## src/rtl/regfile_write_arbiter.sv

```systemverilog
// Register-file write port arbiter: the writeback stage normally wins, and long-latency
// results wait in a small FIFO. A buffered head that is passed over too long is force-granted.
module regfile_write_arbiter #(
    parameter int XLEN         = 32,
    parameter int DEPTH        = 2,
    parameter int STARVE_LIMIT = 4
) (
    input  logic            clk,
    input  logic            rst,
    input  logic            wb_valid,
    input  logic [4:0]      wb_rd_addr,
    input  logic [XLEN-1:0] wb_wdata,
    output logic            wb_stall,
    input  logic            lu_valid,
    output logic            lu_ready,
    input  logic [4:0]      lu_rd_addr,
    input  logic [XLEN-1:0] lu_wdata,
    output logic            rf_we,
    output logic [4:0]      rf_waddr,
    output logic [XLEN-1:0] rf_wdata,
    output logic [31:0]     lu_pending_mask
);

    localparam int          AW       = $clog2(DEPTH);
    localparam logic [AW:0] FULL_CNT = (AW+1)'(DEPTH);
    localparam logic [AW:0] ZERO_CNT = {(AW+1){1'b0}};
    localparam logic [3:0]  LIMIT_M1 = 4'(STARVE_LIMIT - 1);

    typedef enum logic [1:0] {
        IDLE  = 2'd0,
        WAIT  = 2'd1,
        FORCE = 2'd2
    } state_t;

    state_t          state_r, state_next_s;
    logic [3:0]      starve_r, starve_next_s;
    logic [AW:0]     count_r, occ_if_deq_s;
    logic [AW-1:0]   wptr_r, rptr_r;
    logic [DEPTH-1:0] valid_r;
    logic [4:0]      addr_mem_r [DEPTH];
    logic [XLEN-1:0] data_mem_r [DEPTH];
    logic [31:0]     mask_r, mask_next_s;
    logic            wb_req_s, head_avail_s, enq_s;
    logic            grant_wb_raw_s, grant_head_raw_s, stall_raw_s;
    logic            grant_wb_s, grant_head_s;

    assign wb_req_s     = wb_valid && (wb_rd_addr != 5'd0);
    assign head_avail_s = (count_r != ZERO_CNT);
    assign lu_ready     = rst && (count_r != FULL_CNT);
    // Writes to x0 complete the handshake but never occupy a slot.
    assign enq_s        = lu_valid && lu_ready && (lu_rd_addr != 5'd0);
    assign occ_if_deq_s = count_r + {{AW{1'b0}}, enq_s} - {{AW{1'b0}}, head_avail_s};

    // Grants are suppressed while reset is held so nothing reaches the register file.
    assign grant_wb_s      = rst && grant_wb_raw_s;
    assign grant_head_s    = rst && grant_head_raw_s;
    assign wb_stall        = rst && stall_raw_s;
    assign lu_pending_mask = mask_r;

    // Arbitration and next-state decode.
    always_comb begin
        grant_wb_raw_s   = 1'b0;
        grant_head_raw_s = 1'b0;
        stall_raw_s      = 1'b0;
        state_next_s     = state_r;
        starve_next_s    = starve_r;
        case (state_r)
            IDLE: begin
                grant_wb_raw_s = wb_req_s;
                state_next_s   = enq_s ? WAIT : IDLE;
            end
            WAIT: begin
                if (wb_req_s) begin
                    grant_wb_raw_s = 1'b1;
                    starve_next_s  = (starve_r == 4'hF) ? starve_r : starve_r + 4'd1;
                    state_next_s   = (starve_r >= LIMIT_M1) ? FORCE : WAIT;
                end else begin
                    grant_head_raw_s = head_avail_s;
                    starve_next_s    = 4'd0;
                    state_next_s     = (occ_if_deq_s == ZERO_CNT) ? IDLE : WAIT;
                end
            end
            FORCE: begin
                grant_head_raw_s = head_avail_s;
                stall_raw_s      = wb_req_s;
                starve_next_s    = 4'd0;
                state_next_s     = (occ_if_deq_s == ZERO_CNT) ? IDLE : WAIT;
            end
            default: begin
                state_next_s  = IDLE;
                starve_next_s = 4'd0;
            end
        endcase
    end

    // Register-file port mux driven by whichever source holds the grant.
    always_comb begin
        rf_we    = 1'b0;
        rf_waddr = 5'd0;
        rf_wdata = {XLEN{1'b0}};
        if (grant_head_s) begin
            rf_we    = 1'b1;
            rf_waddr = addr_mem_r[rptr_r];
            rf_wdata = data_mem_r[rptr_r];
        end else if (grant_wb_s) begin
            rf_we    = 1'b1;
            rf_waddr = wb_rd_addr;
            rf_wdata = wb_wdata;
        end else begin
            rf_we    = 1'b0;
        end
    end

    // Pending mask reflects buffer contents after this cycle's enqueue/dequeue.
    always_comb begin
        mask_next_s = 32'd0;
        for (int i = 0; i < DEPTH; i++) begin
            mask_next_s = mask_next_s
                | ((enq_s && (wptr_r == AW'(i))) ? (32'd1 << lu_rd_addr) : 32'd0)
                | ((valid_r[i] && !(grant_head_s && (rptr_r == AW'(i))))
                   ? (32'd1 << addr_mem_r[i]) : 32'd0);
        end
    end

    // FIFO storage, pointers, FSM and mask registers.
    always_ff @(posedge clk) begin
        if (!rst) begin
            state_r  <= IDLE;
            starve_r <= 4'd0;
            count_r  <= ZERO_CNT;
            wptr_r   <= {AW{1'b0}};
            rptr_r   <= {AW{1'b0}};
            valid_r  <= {DEPTH{1'b0}};
            mask_r   <= 32'd0;
            for (int i = 0; i < DEPTH; i++) begin
                addr_mem_r[i] <= 5'd0;
                data_mem_r[i] <= {XLEN{1'b0}};
            end
        end else begin
            state_r  <= state_next_s;
            starve_r <= starve_next_s;
            mask_r   <= mask_next_s;
            count_r  <= count_r + {{AW{1'b0}}, enq_s} - {{AW{1'b0}}, grant_head_s};
            if (enq_s) begin
                addr_mem_r[wptr_r] <= lu_rd_addr;
                data_mem_r[wptr_r] <= lu_wdata;
                valid_r[wptr_r]    <= 1'b1;
                wptr_r             <= wptr_r + {{(AW-1){1'b0}}, 1'b1};
            end
            if (grant_head_s) begin
                valid_r[rptr_r] <= 1'b0;
                rptr_r          <= rptr_r + {{(AW-1){1'b0}}, 1'b1};
            end
        end
    end

endmodule
```

## config.mk

```make
export PLATFORM = asap7
export DESIGN_NAME = regfile_write_arbiter
export DESIGN_NICKNAME = d
export VERILOG_FILES = /design/src/rtl/regfile_write_arbiter.sv
export SDC_FILE = /design/constraint.sdc
export NUM_CORES = 1
export LEC_CHECK = 0
export ABC_CLOCK_PERIOD_IN_PS = 755
export BUFFER_PORTS_ARGS = -buffer_cell BUFx2_ASAP7_75t_R
export CAP_MARGIN = 25
export CORE_ASPECT_RATIO = 1.25
export CORE_MARGIN = 1.2
export CORE_UTILIZATION = 55
export CORNER = TC
export DETAILED_ROUTE_END_ITERATION = 10
export PLACE_DENSITY = 0.89
export SYNTH_ARGS = -nofsm -noshare
export SYNTH_HDL_FRONTEND = slang
export SYNTH_SLANG_ARGS = --single-unit
```

## constraint.sdc

```tcl
# times in ps, capacitances in fF
create_clock -name clk -period 755 [get_ports clk]
set_input_delay 151 -clock clk [delete_from_list [all_inputs] [get_ports clk]]
set_output_delay 151 -clock clk [all_outputs]
set_load 3 [all_outputs]
```

Word level (Yosys, flattened, before mapping)
Memory sizes are Yosys's and may differ from the RTL's. A register that Yosys moved wholly into a read port is not among the register bits.
Cells that the tools add are included.
{ "totals": {"reg_bits": 44, "mem_bits_rw": 74, "input_bits": 78, "elab_cells": 106, "output_inout_bits": 72, "mem_count": 2} }
{ "op_classes": {"bitwise_logic": 9, "mux": 44, "n_lt_le_gt_ge": 5, "n_shift": 3, "add_sub_neg": 6, "n_reduce_logical": 25, "eq_ne": 5} }
{ "mem_list": {"columns": ["memory", "depth", "word_bits", "rd", "rd_ports_with_merged_regs", "write_ports", "line_no", "source"], "rows": [
  ["data_mem_r", 2, 32, 1, 1, 2, "41", "logic [XLEN-1:0] data_mem_r [DEPTH];"],
  ["addr_mem_r", 2, 5, 3, 1, 2, "40", "logic [4:0] addr_mem_r [DEPTH];"]
]} }
{ "op_table": {"columns": ["op", "n"], "rows": [
  ["two-way mux 32 bit", 7],
  ["OR 32 bit", 3],
  ["left shift 1 x 5 -> 32 bit, first input constant", 3],
  ["OR reduction 32 bit", 1],
  ["two-way mux 1 bit", 21],
  ["logical AND 1 bit", 15],
  ["two-way mux 5 bit", 3],
  ["two-way mux 2 bit", 5],
  ["nonzero test 5 bit", 2],
  ["two-way mux 4 bit", 2],
  ["one-hot mux 4 bit (2 select lines)", 1],
  ["one-hot mux 2 bit (3 select lines)", 1],
  ["OR reduction 5 bit", 1],
  ["adder 4 x 1 -> 4 bit, second input constant", 1],
  ["== test 4 bit, second input constant", 1],
  [">= comparator 4 x 2 -> 1 bit, second input constant", 1],
  ["zero test 2 bit", 2],
  ["less-than comparator 1 x 2 -> 1 bit, second input constant", 2],
  ["one-hot mux 1 bit (2 select lines)", 2],
  ["subtractor 2 x 1 -> 2 bit", 2],
  ["inequality test 3 bit, second input constant", 1],
  ["NOT 1 bit", 3],
  ["adder 1 bit, second input constant", 2],
  ["adder 2 x 1 -> 2 bit", 1],
  ["other kinds (11)", 14]
]} }

Longest topological paths before layout
Gate-level depths: netlist of the first run.
{ "logic_depth": {"ltp_word": 12, "mapped_depth": 8, "ltp_nobuf": 5} }

Worst setup path before layout of the first run
Ideal clock, no wire load.
{ "synth_timing": {"path_kind": "in2out", "startpoint": "input wb_rd_addr[4]", "endpoint": "output rf_waddr[3]", "t_required_ps": 604.0, "path_stages": 5, "arrival_ps": 337.1, "path_slack_ps": 266.9, "n_path_buf": 2, "path_cell_list": "OR5x1 -> NAND2x1 -> BUFx2 -> BUFx2 -> AO32x1"} }
{ "synth_via": {"elab_chain_cells": 7, "elab_cells_between_ends": 10, "classes_between": "6 x mux; 4 x reduce/logical"} }
{ "synth_rtl": {"columns": ["item", "line_no", "source"], "rows": [
  ["start, declared", "11", "input logic [4:0] wb_rd_addr,"],
  ["nonzero test 5 bit (*)", "47", "assign wb_req_s = wb_valid && (wb_rd_addr != 5'd0);"],
  ["logical AND 1 bit (*)", "47", null],
  ["two-way mux 1 bit", "73", "if (wb_req_s) begin"],
  ["one-hot mux 1 bit (2 select lines)", "67", "case (state_r)"],
  ["logical AND 1 bit", "55", "assign grant_wb_s = rst && grant_wb_raw_s;"],
  ["two-way mux 5 bit", "105", "end else if (grant_wb_s) begin"],
  ["two-way mux 5 bit (*)", "101", "if (grant_head_s) begin"],
  ["end, declared", "19", "output logic [4:0] rf_waddr,"]
]} }
Mark *: on every way between the ends. The rest lies on a longest branch, timed or not.

Worst setup path in the final report of the first run
{ "layout_timing": {"startpoint": "input rst", "endpoint": "output rf_waddr[1]"} }
{ "layout_via": {"elab_chain_cells": 3, "elab_cells_between_ends": 4, "classes_between": "2 x mux; 2 x reduce/logical"} }
{ "layout_rtl": {"columns": ["item", "line_no", "source"], "rows": [
  ["start, declared", "9", "input logic rst,"],
  ["logical AND 1 bit", "55", null],
  ["two-way mux 5 bit", "105", null],
  ["two-way mux 5 bit (*)", "101", null]
]} }
Marks and branches as above.

==> key figures, run 1 <==
Floorplan
  – Die Ht: 16.9 um
  – Die width: 14.0 um
  – Cell Rows: 53
  – Die ar.: roughly 240 sq um
  – Core box area: ~160 sq um
  – Initial Utilization: around 56%
  – Num ports: 150

Synthesis
  – Synth Flop Type: DFFHQNx1
  – Seq/Total Area, Yosys: 37.6%
  – Syn avg cell area: roughly 0.12 sq um
  – Synth unique cells: 34
  – Synth Instances: 773
  – Post-synth ARST share: 0%
  – Number of synthesized register bits: 119
  – Net Count, Synth: approximately 850
  – Cell Area, Synth: a little over 90 sq um
  – Yosys warns: 1

Timing
  – Setup TNS: 0 ps
  – Unrepaired setup endpoints after global routing: false
  – Worst clock skew: about 4.7 ps
  – Worst relative slew slack: around 23%
  – Final setup vio count: 0
  – Worst-margin pin slew: roughly 250 ps
  – Max Clk Rate: roughly 1700 MHz
  – Fin crit share: about four fifths
  – Final worst path period need: between 500 and 600 ps
  – Pins Over Slew Limit: 0
  – Final Hold Viols: 0

Finish
  – Multi-input logic area: ~47 sq um
  – Sequential Area: about 35 sq um
  – Final net count: 965
  – Area Overhead vs Synth: 15.5%
  – Ant diodes: 0
  – Layout Cells excl Fill: about 1000
  – Layout cell share with drive strength beyond 1: a little under two fifths
  – Layout fillers: about 860

Clock network
  – Hold Buf Count CTS: 0
  – CTS tree: done
  – CTS resizes: 0
  – H-tree depth: 4
  – Clock sink count: approximately 120
  – Postcts setup bufs: 0
  – Number of buffers created by CTS: 17
  – CTS Root Cell: BUFx4
  – Clock Tree Buf Depth: 2
  – Clk Latency, worst-skew pair: between 80 and 90 ps
  – Worst-path clk slew: approximately 15 ps

GRT
  – GRT overflow: 0
  – Total track usage: between 10% and 20%
  – First-pass GRT wire length: around 3.2 mm
  – Vias in the first global route: 6807
  – Largest net degree at the start of global routing: 74

Power
  – Leak: approximately 100 nW
  – Max VDD drop: 0.00169 V
  – Pwr dens: 4550 nW/um^2
  – Final Total Pwr: slightly below 0.0005 W

Critical path
  – Arr. time, crit path: around 440 ps
  – Critical path class: primary input to output pin
  – Critical Path Start Type: primary input
  – Crit-path max FO: about 50
  – Critical path required time: around 600 ps
  – CP endpoint kind: output pin

Route
  – Avg WL per Cell: roughly 2.0 um
  – Wl on M2: 663 um
  – Initial DRC Count: ~200
  – Vias: 7512
  – Routed WL: between 2 and 2.5 mm
  – Vias per std cell: 7.47
  – Drt drc: 0
  – ANT nets after route: 0
  – First-pass detailed-route iteration total: 4
  – Max Used Layer: M5
  – M4 wire len: between 200 and 300 um
  – Detailed-routed wire length on M3: 992 um

Place
  – Input/output buffers: between 100 and 150
  – Dpl cells: roughly 970
  – HPWL Detailed: 1.43 mm
  – GP Congestion: around 0.57

Min path
  – Worst min-delay path class: flip-flop to flip-flop

Outcome
  – Status: complete, no violations

Run
  – Max-cap violations: 0
sequential cells by signal (all words and copies together), names as in the netlist, named ones only:
signal / cells
state_r: 2
count_r: 2
data_mem_r: 64
addr_mem_r: 10
valid_r: 2
rptr_r: 1
lu_pending_mask: 32
wptr_r: 1
starve_r: 4
report_power, final:
part           leakage, nW  internal [W]  switching, W
combinational         70.0     0.0000281     0.0000348
sequential            26.4      0.000200    0.00000472
clock                 7.96      0.000131     0.0000863
synth_stat cells, types with 2 or more instances:
cell / count / share of area (%)
AND3x1: 98 / 9.3
AO21x1: 82 / 7.8
OR4x1: 2 / 0.22
NAND2x1: 2 / 0.19
BUFx6f: 8 / 1.3
AND4x1: 24 / 2.7
AND2x2: 36 / 3.4
OR3x1: 4 / 0.38
AND5x1: 2 / 0.25
AO21x2: 47 / 5.2
AO32x1: 49 / 6.2
DFFHQNx1: 119 / 38
AND2x4: 3 / 0.47
OR5x1: 2 / 0.25
BUFx12f: 3 / 0.85
AO222x2: 2 / 0.38
BUFx3: 10 / 0.95
INVx1: 122 / 5.8
AOI21x1: 3 / 0.38
AO33x2: 2 / 0.32
NAND3x2: 2 / 0.63
OAI21x1: 2 / 0.25
NOR2x1: 45 / 4.3
OR2x2: 3 / 0.28
BUFx2: 38 / 3.0
OA211x2: 15 / 1.9
AO22x1: 7 / 0.99
OA21x2: 35 / 3.9
layout make-up:
class | count | share of cell area, %
Timing Repair Buffer | 155 | 10.7
Sequential cell | 119 | 32.6
Clock inverter | 11 | 0.957
Inverter | 122 | 5.01
Multi-Input combinational cell | 472 | 43.7
Tap cell | 106 | 2.90
Clock buffer | 21 | 4.20
cell families (layout without fill, tap and decap cells):
logic type	count (synthesis)	in the layout	synth area share (%)
AO/OA/AOI/OAI	246	246	27.6
AND/OR/NAND/NOR	225	225	22.7
buffers and inverters	182	309	12.0
flip-flops	119	119	37.6
XOR/XNOR	1	1	0.190
per-stage QoR:
step / utilization [%] / worst slack (ps) / hold WS [ps] / area [sq um]
after floorplan: - / 267 / 70.9 / 92.3
after global placement: 61.4 / 170 / 74.4 / 101
after detailed placement: 61.4 / 162 / 74.5 / 101
after CTS: 64.8 / 160 / 74.5 / 107
after global routing: 64.8 / 149 / 77.2 / 107
final: 64.8 / 162 / 74.5 / 107
placed cells by master, fill, tap and decap left out, types with 5 or more instances in the layout:
cell type    n
AO32x1      49
AND2x2      36
BUFx10      16
BUFx2      148
INVx3        5
AND3x1      98
OA21x2      35
AND4x1      24
DFFHQNx1   118
AO21x1      82
NOR2x1      45
AO22x1       7
AO21x2      47
INVx1      122
OA211x2     15
BUFx3        7
critical path, cell delays in order:
cell and delay (ps):
BUFx3 45, AND3x1 145, AO32x1 60, BUFx2 27
per-layer routing:
metal,up-vias,global-route usage (%)
M6,0,0
M7,-,0
M1,2923,-
M2,3879,20.6
M3,600,21.2
M4,110,4.42
M5,0,4.04
path summary, 6_finish.rpt:
| path | from | endpoint | slack [ps] | cells past startpoint |
|---|---|---|---|---|
| worst max-delay path | rst | rf_waddr[1] | 162 | 4 |
| worst min-delay path | starve_r[2] | starve_r[2] | 74 | 2 |
| worst max register to register | count_r[0] | data_mem_r[1][27] | 376 | 5 |
| worst min register to register | starve_r[2] | starve_r[2] | 74 | 2 |
(Power assumes the default switching activity.)
==> run 2: changes to the inputs <==
--- a/config.mk
+++ b/config.mk
@@ -5,7 +5,7 @@
 export SDC_FILE = /design/constraint.sdc
 export NUM_CORES = 1
 export LEC_CHECK = 0
-export ABC_CLOCK_PERIOD_IN_PS = 755
+export ABC_CLOCK_PERIOD_IN_PS = 554
 export BUFFER_PORTS_ARGS = -buffer_cell BUFx2_ASAP7_75t_R
 export CAP_MARGIN = 25
 export CORE_ASPECT_RATIO = 1.25
==> constraint.sdc (replaced) <==
# times in ps, capacitances in fF
create_clock -name clk -period 554 [get_ports clk]
set_input_delay 110.8 -clock clk [delete_from_list [all_inputs] [get_ports clk]]
set_output_delay 110.8 -clock clk [all_outputs]
set_load 3 [all_outputs]
==> run 2 against run 1 <==
  * Via count down 0.20%
  * Critical path type is now flip-flop to output pin
  * Combinational power up 37%
  * Largest power group unchanged
  * Highest routed layer unchanged
  * Non-clock buffer count up 3
  * Routed wire length down 0.15%
  * Die area unchanged
  * Power up 46%
  * First-iteration DRC count down 11%
==> key figures, run 2 (synthesis gave the netlist of run 1 again) <==
Finish
  – Largest register FFs: 64 (unchanged)
  – Commonest non-fill, non-tap cells in the layout: BUFx2, INVx1, DFFHQNx1
  – Ant diodes: 0 (unchanged)
  – Largest Register: data_mem_r
  – Area Overhead vs Synth: 16.8%
  – Layout Cells excl Fill: 1009 (+0.30%)
  – Commonest non-fill, non-tap cell in the layout: BUFx2
  – Layout cell share with drive strength beyond 1: 37.3% (+0.21 points)
  – Final net count: 968 (+0.31%)
  – Core Util, Final: 65.5% (+0.75 points)

Floorplan
  – Initial Utilization: 56.1% (unchanged)
  – Cell Rows: 53 (unchanged)
  – Die width: 14.0 um (unchanged)
  – Num ports: 150 (unchanged)
  – Core box area: 165 sq um (unchanged)
  – Die ar.: 236 sq um (unchanged)
  – Die Ht: 16.9 um (unchanged)

Clock network
  – Number of buffers created by CTS: 17 (unchanged)
  – CTS Root Cell: BUFx4
  – CTS tree: done
  – Worst-path clk slew: 14 ps (about the same)
  – Clock Tree Buf Depth: 2 (unchanged)
  – Clk Latency, worst-skew pair: 83 ps (about the same)
  – CTS resizes: 0 (unchanged)
  – Clock sink count: 119 (unchanged)
  – Hold Buf Count CTS: 0 (unchanged)
  – H-tree depth: 4 (unchanged)
  – Postcts setup bufs: 0 (unchanged)

Route
  – Avg WL per Cell: 2.00 um (-0.45%)
  – Vias per std cell: 7.43 (-0.50%)
  – Routed WL: 2.02 mm (-0.15%)
  – ANT nets after route: 0 (unchanged)
  – Initial DRC Count: 182 (-11%)
  – Drt drc: 0 (unchanged)
  – First-pass detailed-route iteration total: 4 (unchanged)
  – Vias: 7497 (-0.20%)

Place
  – Post-place setup slack: 97.7 ps (-64.0 ps)
  – Dpl cells: 977 (+0.31%)
  – GP Congestion: 0.570 (unchanged)
  – HPWL Detailed: 1.41 mm (-1.6%)
  – Input/output buffers: 149 (unchanged)

Timing
  – Pins Over Slew Limit: 0 (unchanged)
  – Final Hold Viols: 0 (unchanged)
  – Worst relative slew slack: 50.7% (+28 points)
  – Final setup vio count: 0 (unchanged)
  – Final worst path period need: 489 ps
  – Setup TNS: 0 ps (unchanged)
  – Max Clk Rate: just over 2000 MHz
  – Setup ws final: 64.8 ps (-97.6 ps)
  – Fin crit share: slightly below 90%
  – Worst-margin pin slew: 158 ps (-90.1 ps)
  – Unrepaired setup endpoints after global routing: false
  – Worst clock skew: 5.26 ps (+0.572 ps)

Critical path
  – Worst R2R Path Depth: 5 (unchanged)
  – Buf/Inv on CP: 2 (unchanged)
  – CP max-delay cell: DFFHQNx2
  – Critical path class: flip-flop to output pin
  – Critical path required time: 443 ps (-161 ps)
  – Critical path's largest stage delay: 104 ps (-41 ps)
  – R2R Setup Slk: 220 ps (-156 ps)
  – Crit Reg-Reg Endpoint: data_mem_r[1][26]
  – Critical Path Start Type: flip-flop
  – Worst r2r src: count_r[0]
  – Arr. time, crit path: 378 ps (-63 ps)
  – Crit-path max FO: 52 (+6.1%)
  – CP endpoint kind: output pin
  – Family with the most delay on the worst path: flip-flops
  – CP endpoint: rf_wdata[15]
  – Critical-path cell list: BUFx6f -> NOR2x1 -> AO21x1 -> AO32x1 -> BUFx2
  – Critical path depth in cells: 5 (+1)

Run
  – Max-cap violations: 0 (unchanged)

Power
  – Net Switching: 0.000164 W (+31%)
  – Pwr dens: 6560 nW/um^2 (+44%)
  – Net Sw Frac: 23.3% (-2.7 points)
  – Max VDD drop: 0.00248 V (+47%)
  – Internal power: 0.000543 W (+51%)
  – Seq pwr share: 39.5% (-2.7 points)
  – Clock Power Share: 48.3% (+3.5 points)
  – Final Total Pwr: 0.000707 W (+46%)
  – Leak: 107 nW (+2.1%)
  – Logic gate share of total power: 12.2% (-0.8 points)

GRT
  – GRT overflow: 0 (unchanged)
  – Largest net degree at the start of global routing: 53 (-28%)
  – Total track usage: 10.3% (+0.028 points)
  – First-pass GRT wire length: 3.16 mm (+0.19%)
  – Vias in the first global route: 6667 (-2.1%)

Outcome
  – Status: complete, no violations

Min path
  – Worst min-delay path class: primary input to flip-flop
## run 2: how the worst min path moves through the flow
| stage | to | start | cells past startpoint | slack, ps |
|---|---|---|---|---|
| floorplan | starve_r[2] | starve_r[2] | 2 | 71 |
| global placement | starve_r[2] | starve_r[2] | 2 | 76 |
| detailed placement | data_mem_r[0][22] | data_mem_r[0][22] | 3 | 76 |
| CTS | data_mem_r[1][6] | lu_wdata[6] | 2 | 48 |
| global route | data_mem_r[0][26] | lu_wdata[26] | 2 | 46 |
| finish | data_mem_r[1][6] | lu_wdata[6] | 2 | 50 |
## run 2: per-stage QoR
stage	hold WS, ps	instance area [sq um]
after floorplan	70.9	92.3
final	49.8	108
after detailed placement	76.1	101
after CTS	48.1	108
after global placement	75.6	101
after global routing	46.2	108
## run 2: worst register-to-register path: stages (launching register included)
cell and delay [ps]:
DFFHQNx1 54, INVx1 21, OA211x2 77, NAND3x2 99, AND3x1 53, AO21x2 18
## run 2: power by group through the flow
stage	Combinational [W]	Sequential, W	Clock (W)
floorplan	0.0000692	0.000286	0
global placement	0.0000845	0.000287	0
detailed placement	0.0000850	0.000287	0
CTS	0.0000855	0.000279	0.000343
global route	0.0000900	0.000280	0.000352
finish	0.0000861	0.000279	0.000342
## run 2: area by class of cell
cell class	instances	area, sq um
fill	847	56.7
timing repair buffer	158	11.7
tap	106	3.09
multi-input combinational	472	46.6
clock buffer	27	5.99
clock inverter	5	0.423
sequential	119	34.7
inverter	122	5.34
## run 2: routing by layer
metal | wire (um) | up-vias | global-route usage (%)
M1 | - | 2928 | -
M4 | 272 | 118 | 3.91
M6 | 0 | 0 | 0
M5 | 104 | 0 | 3.87
M3 | 973 | 673 | 20.9
M2 | 667 | 3778 | 21.7
M7 | 0 | - | 0
==> run 3: changes to the inputs <==
--- a/config.mk
+++ b/config.mk
@@ -10,10 +10,10 @@
 export CAP_MARGIN = 25
 export CORE_ASPECT_RATIO = 1.25
 export CORE_MARGIN = 1.2
-export CORE_UTILIZATION = 55
+export CORE_UTILIZATION = 50
 export CORNER = TC
 export DETAILED_ROUTE_END_ITERATION = 10
-export PLACE_DENSITY = 0.89
+export PLACE_DENSITY = 0.83
 export SYNTH_ARGS = -nofsm -noshare
 export SYNTH_HDL_FRONTEND = slang
 export SYNTH_SLANG_ARGS = --single-unit
==> run 3 against run 2 <==
  * Critical path depth is the same
  * Clock-buffer cell count unchanged
  * Worst hold slack improved by 0.64 ps
  * Routed wire length grew 1.3%
  * Combinational power increased by 0.5%
  * Sequential power about the same
  * Global-route usage fell by 0.88 points
  * Critical path type unchanged
==> key figures, run 3 (synthesis gave the netlist of run 1 again) <==
Outcome
  – Status: complete, no violations

Finish
  – Final net count: 967 (-0.10%)
  – Core Util, Final: 60.2% (-5.3 points)
  – Commonest non-fill, non-tap cell in the layout: BUFx2
  – Area Overhead vs Synth: 17.1%
  – Largest register FFs: 64 (unchanged)
  – Ant diodes: 0 (unchanged)
  – Largest Register: data_mem_r
  – Layout cell share with drive strength beyond 1: 37.3% (-0.069 points)
  – Commonest non-fill, non-tap cells in the layout: BUFx2, INVx1, DFFHQNx1

Floorplan
  – Core box area: 180 sq um (+9.1%)
  – Num ports: 150 (unchanged)
  – Die width: 14.6 um (+4.0%)
  – Initial Utilization: 51.4% (-4.7 points)
  – Cell Rows: 55 (+3.8%)
  – Die ar.: 256 sq um (+8.4%)
  – Die Ht: 17.6 um (+4.2%)

Critical path
  – Critical path required time: 443 ps (about the same)
  – Crit-path max FO: 52 (unchanged)
  – Arr. time, crit path: 371 ps (-8 ps)
  – Critical path class: flip-flop to output pin
  – CP endpoint kind: output pin
  – Critical Path Start Type: flip-flop

Timing
  – Final Hold Viols: 0 (unchanged)
  – Final setup vio count: 0 (unchanged)
  – Final worst path period need: 481 ps (-7.89 ps)
  – Max Clk Rate: 2080 MHz (+1.6%)
  – Unrepaired setup endpoints after global routing: false
  – Worst relative slew slack: 26.5% (-24 points)
  – Worst clock skew: 5.08 ps (-0.178 ps)
  – Fin crit share: 86.9% (-1.4 points)
  – Worst-margin pin slew: 235 ps (+77.4 ps)
  – Pins Over Slew Limit: 0 (unchanged)
  – Setup TNS: 0 ps (unchanged)

Place
  – HPWL Detailed: 1.44 mm (+2.3%)
  – GP Congestion: 0.587 (+3.0%)
  – Input/output buffers: 149 (unchanged)

GRT
  – Total track usage: 9.43% (-0.88 points)
  – GRT overflow: 0 (unchanged)
  – Largest net degree at the start of global routing: 93 (+75%)
  – First-pass GRT wire length: 3.12 mm (-1.3%)
  – Vias in the first global route: 6735 (+1.0%)

Clock network
  – Number of buffers created by CTS: 17 (unchanged)
  – Clk Latency, worst-skew pair: 82 ps (about the same)
  – Postcts setup bufs: 0 (unchanged)
  – H-tree depth: 4 (unchanged)
  – CTS resizes: 0 (unchanged)
  – CTS tree: done
  – Clock sink count: 119 (unchanged)
  – CTS Root Cell: BUFx4
  – Hold Buf Count CTS: 0 (unchanged)
  – Worst-path clk slew: 15 ps (about the same)
  – Clock Tree Buf Depth: 2 (unchanged)

Route
  – Initial DRC Count: 200 (+9.9%)
  – Vias per std cell: 7.33 (-1.4%)
  – Detailed-routed wire length on M3: 1.02 mm (+4.7%)
  – Vias: 7415 (-1.1%)
  – First-pass detailed-route iteration total: 4 (unchanged)
  – M4 wire len: 242 um (-11%)
  – Wl on M2: 675 um (+1.2%)
  – Drt drc: 0 (unchanged)
  – Routed WL: 2.04 mm (+1.3%)
  – Avg WL per Cell: 2.02 um (+0.99%)
  – ANT nets after route: 0 (unchanged)

Power
  – Leak: 107 nW (+0.65%)
  – Max VDD drop: 0.00258 V (+3.8%)
  – Pwr dens: 6510 nW/um^2 (-0.70%)

Min path
  – Worst min-delay path class: primary input to flip-flop

Run
  – Max-cap violations: 0 (unchanged)
## run 3: cell count changes in the layout (fill, tap and decap cells not counted)
cell	before	now
BUFx3	9	4
BUFx6f	1	4
BUFx4f	1	3
BUFx2	150	149
## run 3: metal layers
| layer | vias up | global-route usage (%) |
|---|---|---|
| M2 | 3846 | 18.6 |
| M6 | 0 | 0 |
| M7 | - | 0 |
| M4 | 103 | 3.60 |
| M1 | 2926 | - |
| M5 | 2 | 3.66 |
| M3 | 538 | 20.0 |
## run 3: area by class of cell
class                      count  area [sq um]
clock buffer                  27          5.95
clock inverter                 5         0.423
fill                         899          71.5
inverter                     122          5.34
multi-input combinational    472          46.6
sequential                   119          34.7
tap                          110          3.21
timing repair buffer         157          11.9
## run 3: power by group
group,internal [W],switching [W],total [W]
registers,0.000273,0.00000653,0.000279
logic,0.0000389,0.0000475,0.0000865
clock network,0.000228,0.000110,0.000338
total,0.000540,0.000164,0.000704
## run 3: metrics by stage
stage	total power, W	hold WS (ps)	instances	cell area, sq um	setup slack [ps]
2_1_floorplan	0.000355	70.9	773	92.3	146
3_3_place_gp	0.000372	74.3	980	102	94.4
3_5_place_dp	0.000372	74.1	980	102	91.2
4_1_cts	0.000706	48.5	1012	108	84.2
5_1_grt	0.000719	46.0	1012	108	66.3
6_report	0.000704	50.4	1012	108	72.7
## run 3: worst paths after layout
check	start	endpoint	slack (ps)	depth (start not counted)
setup / recovery	flip-flop	rf_wdata[26]	73	5
hold / removal	lu_wdata[7]	data_mem_r[1][7]	50	2
setup reg to reg	count_r[0]	data_mem_r[0][13]	219	5
hold reg to reg	starve_r[2]	starve_r[2]	74	2
## run 3: critical path, stage by stage (launching register included)
cell and delay [ps]:
DFFHQNx2 106, BUFx10 56, NOR2x1 21, AO21x1 26, AO32x1 32, BUFx2 25
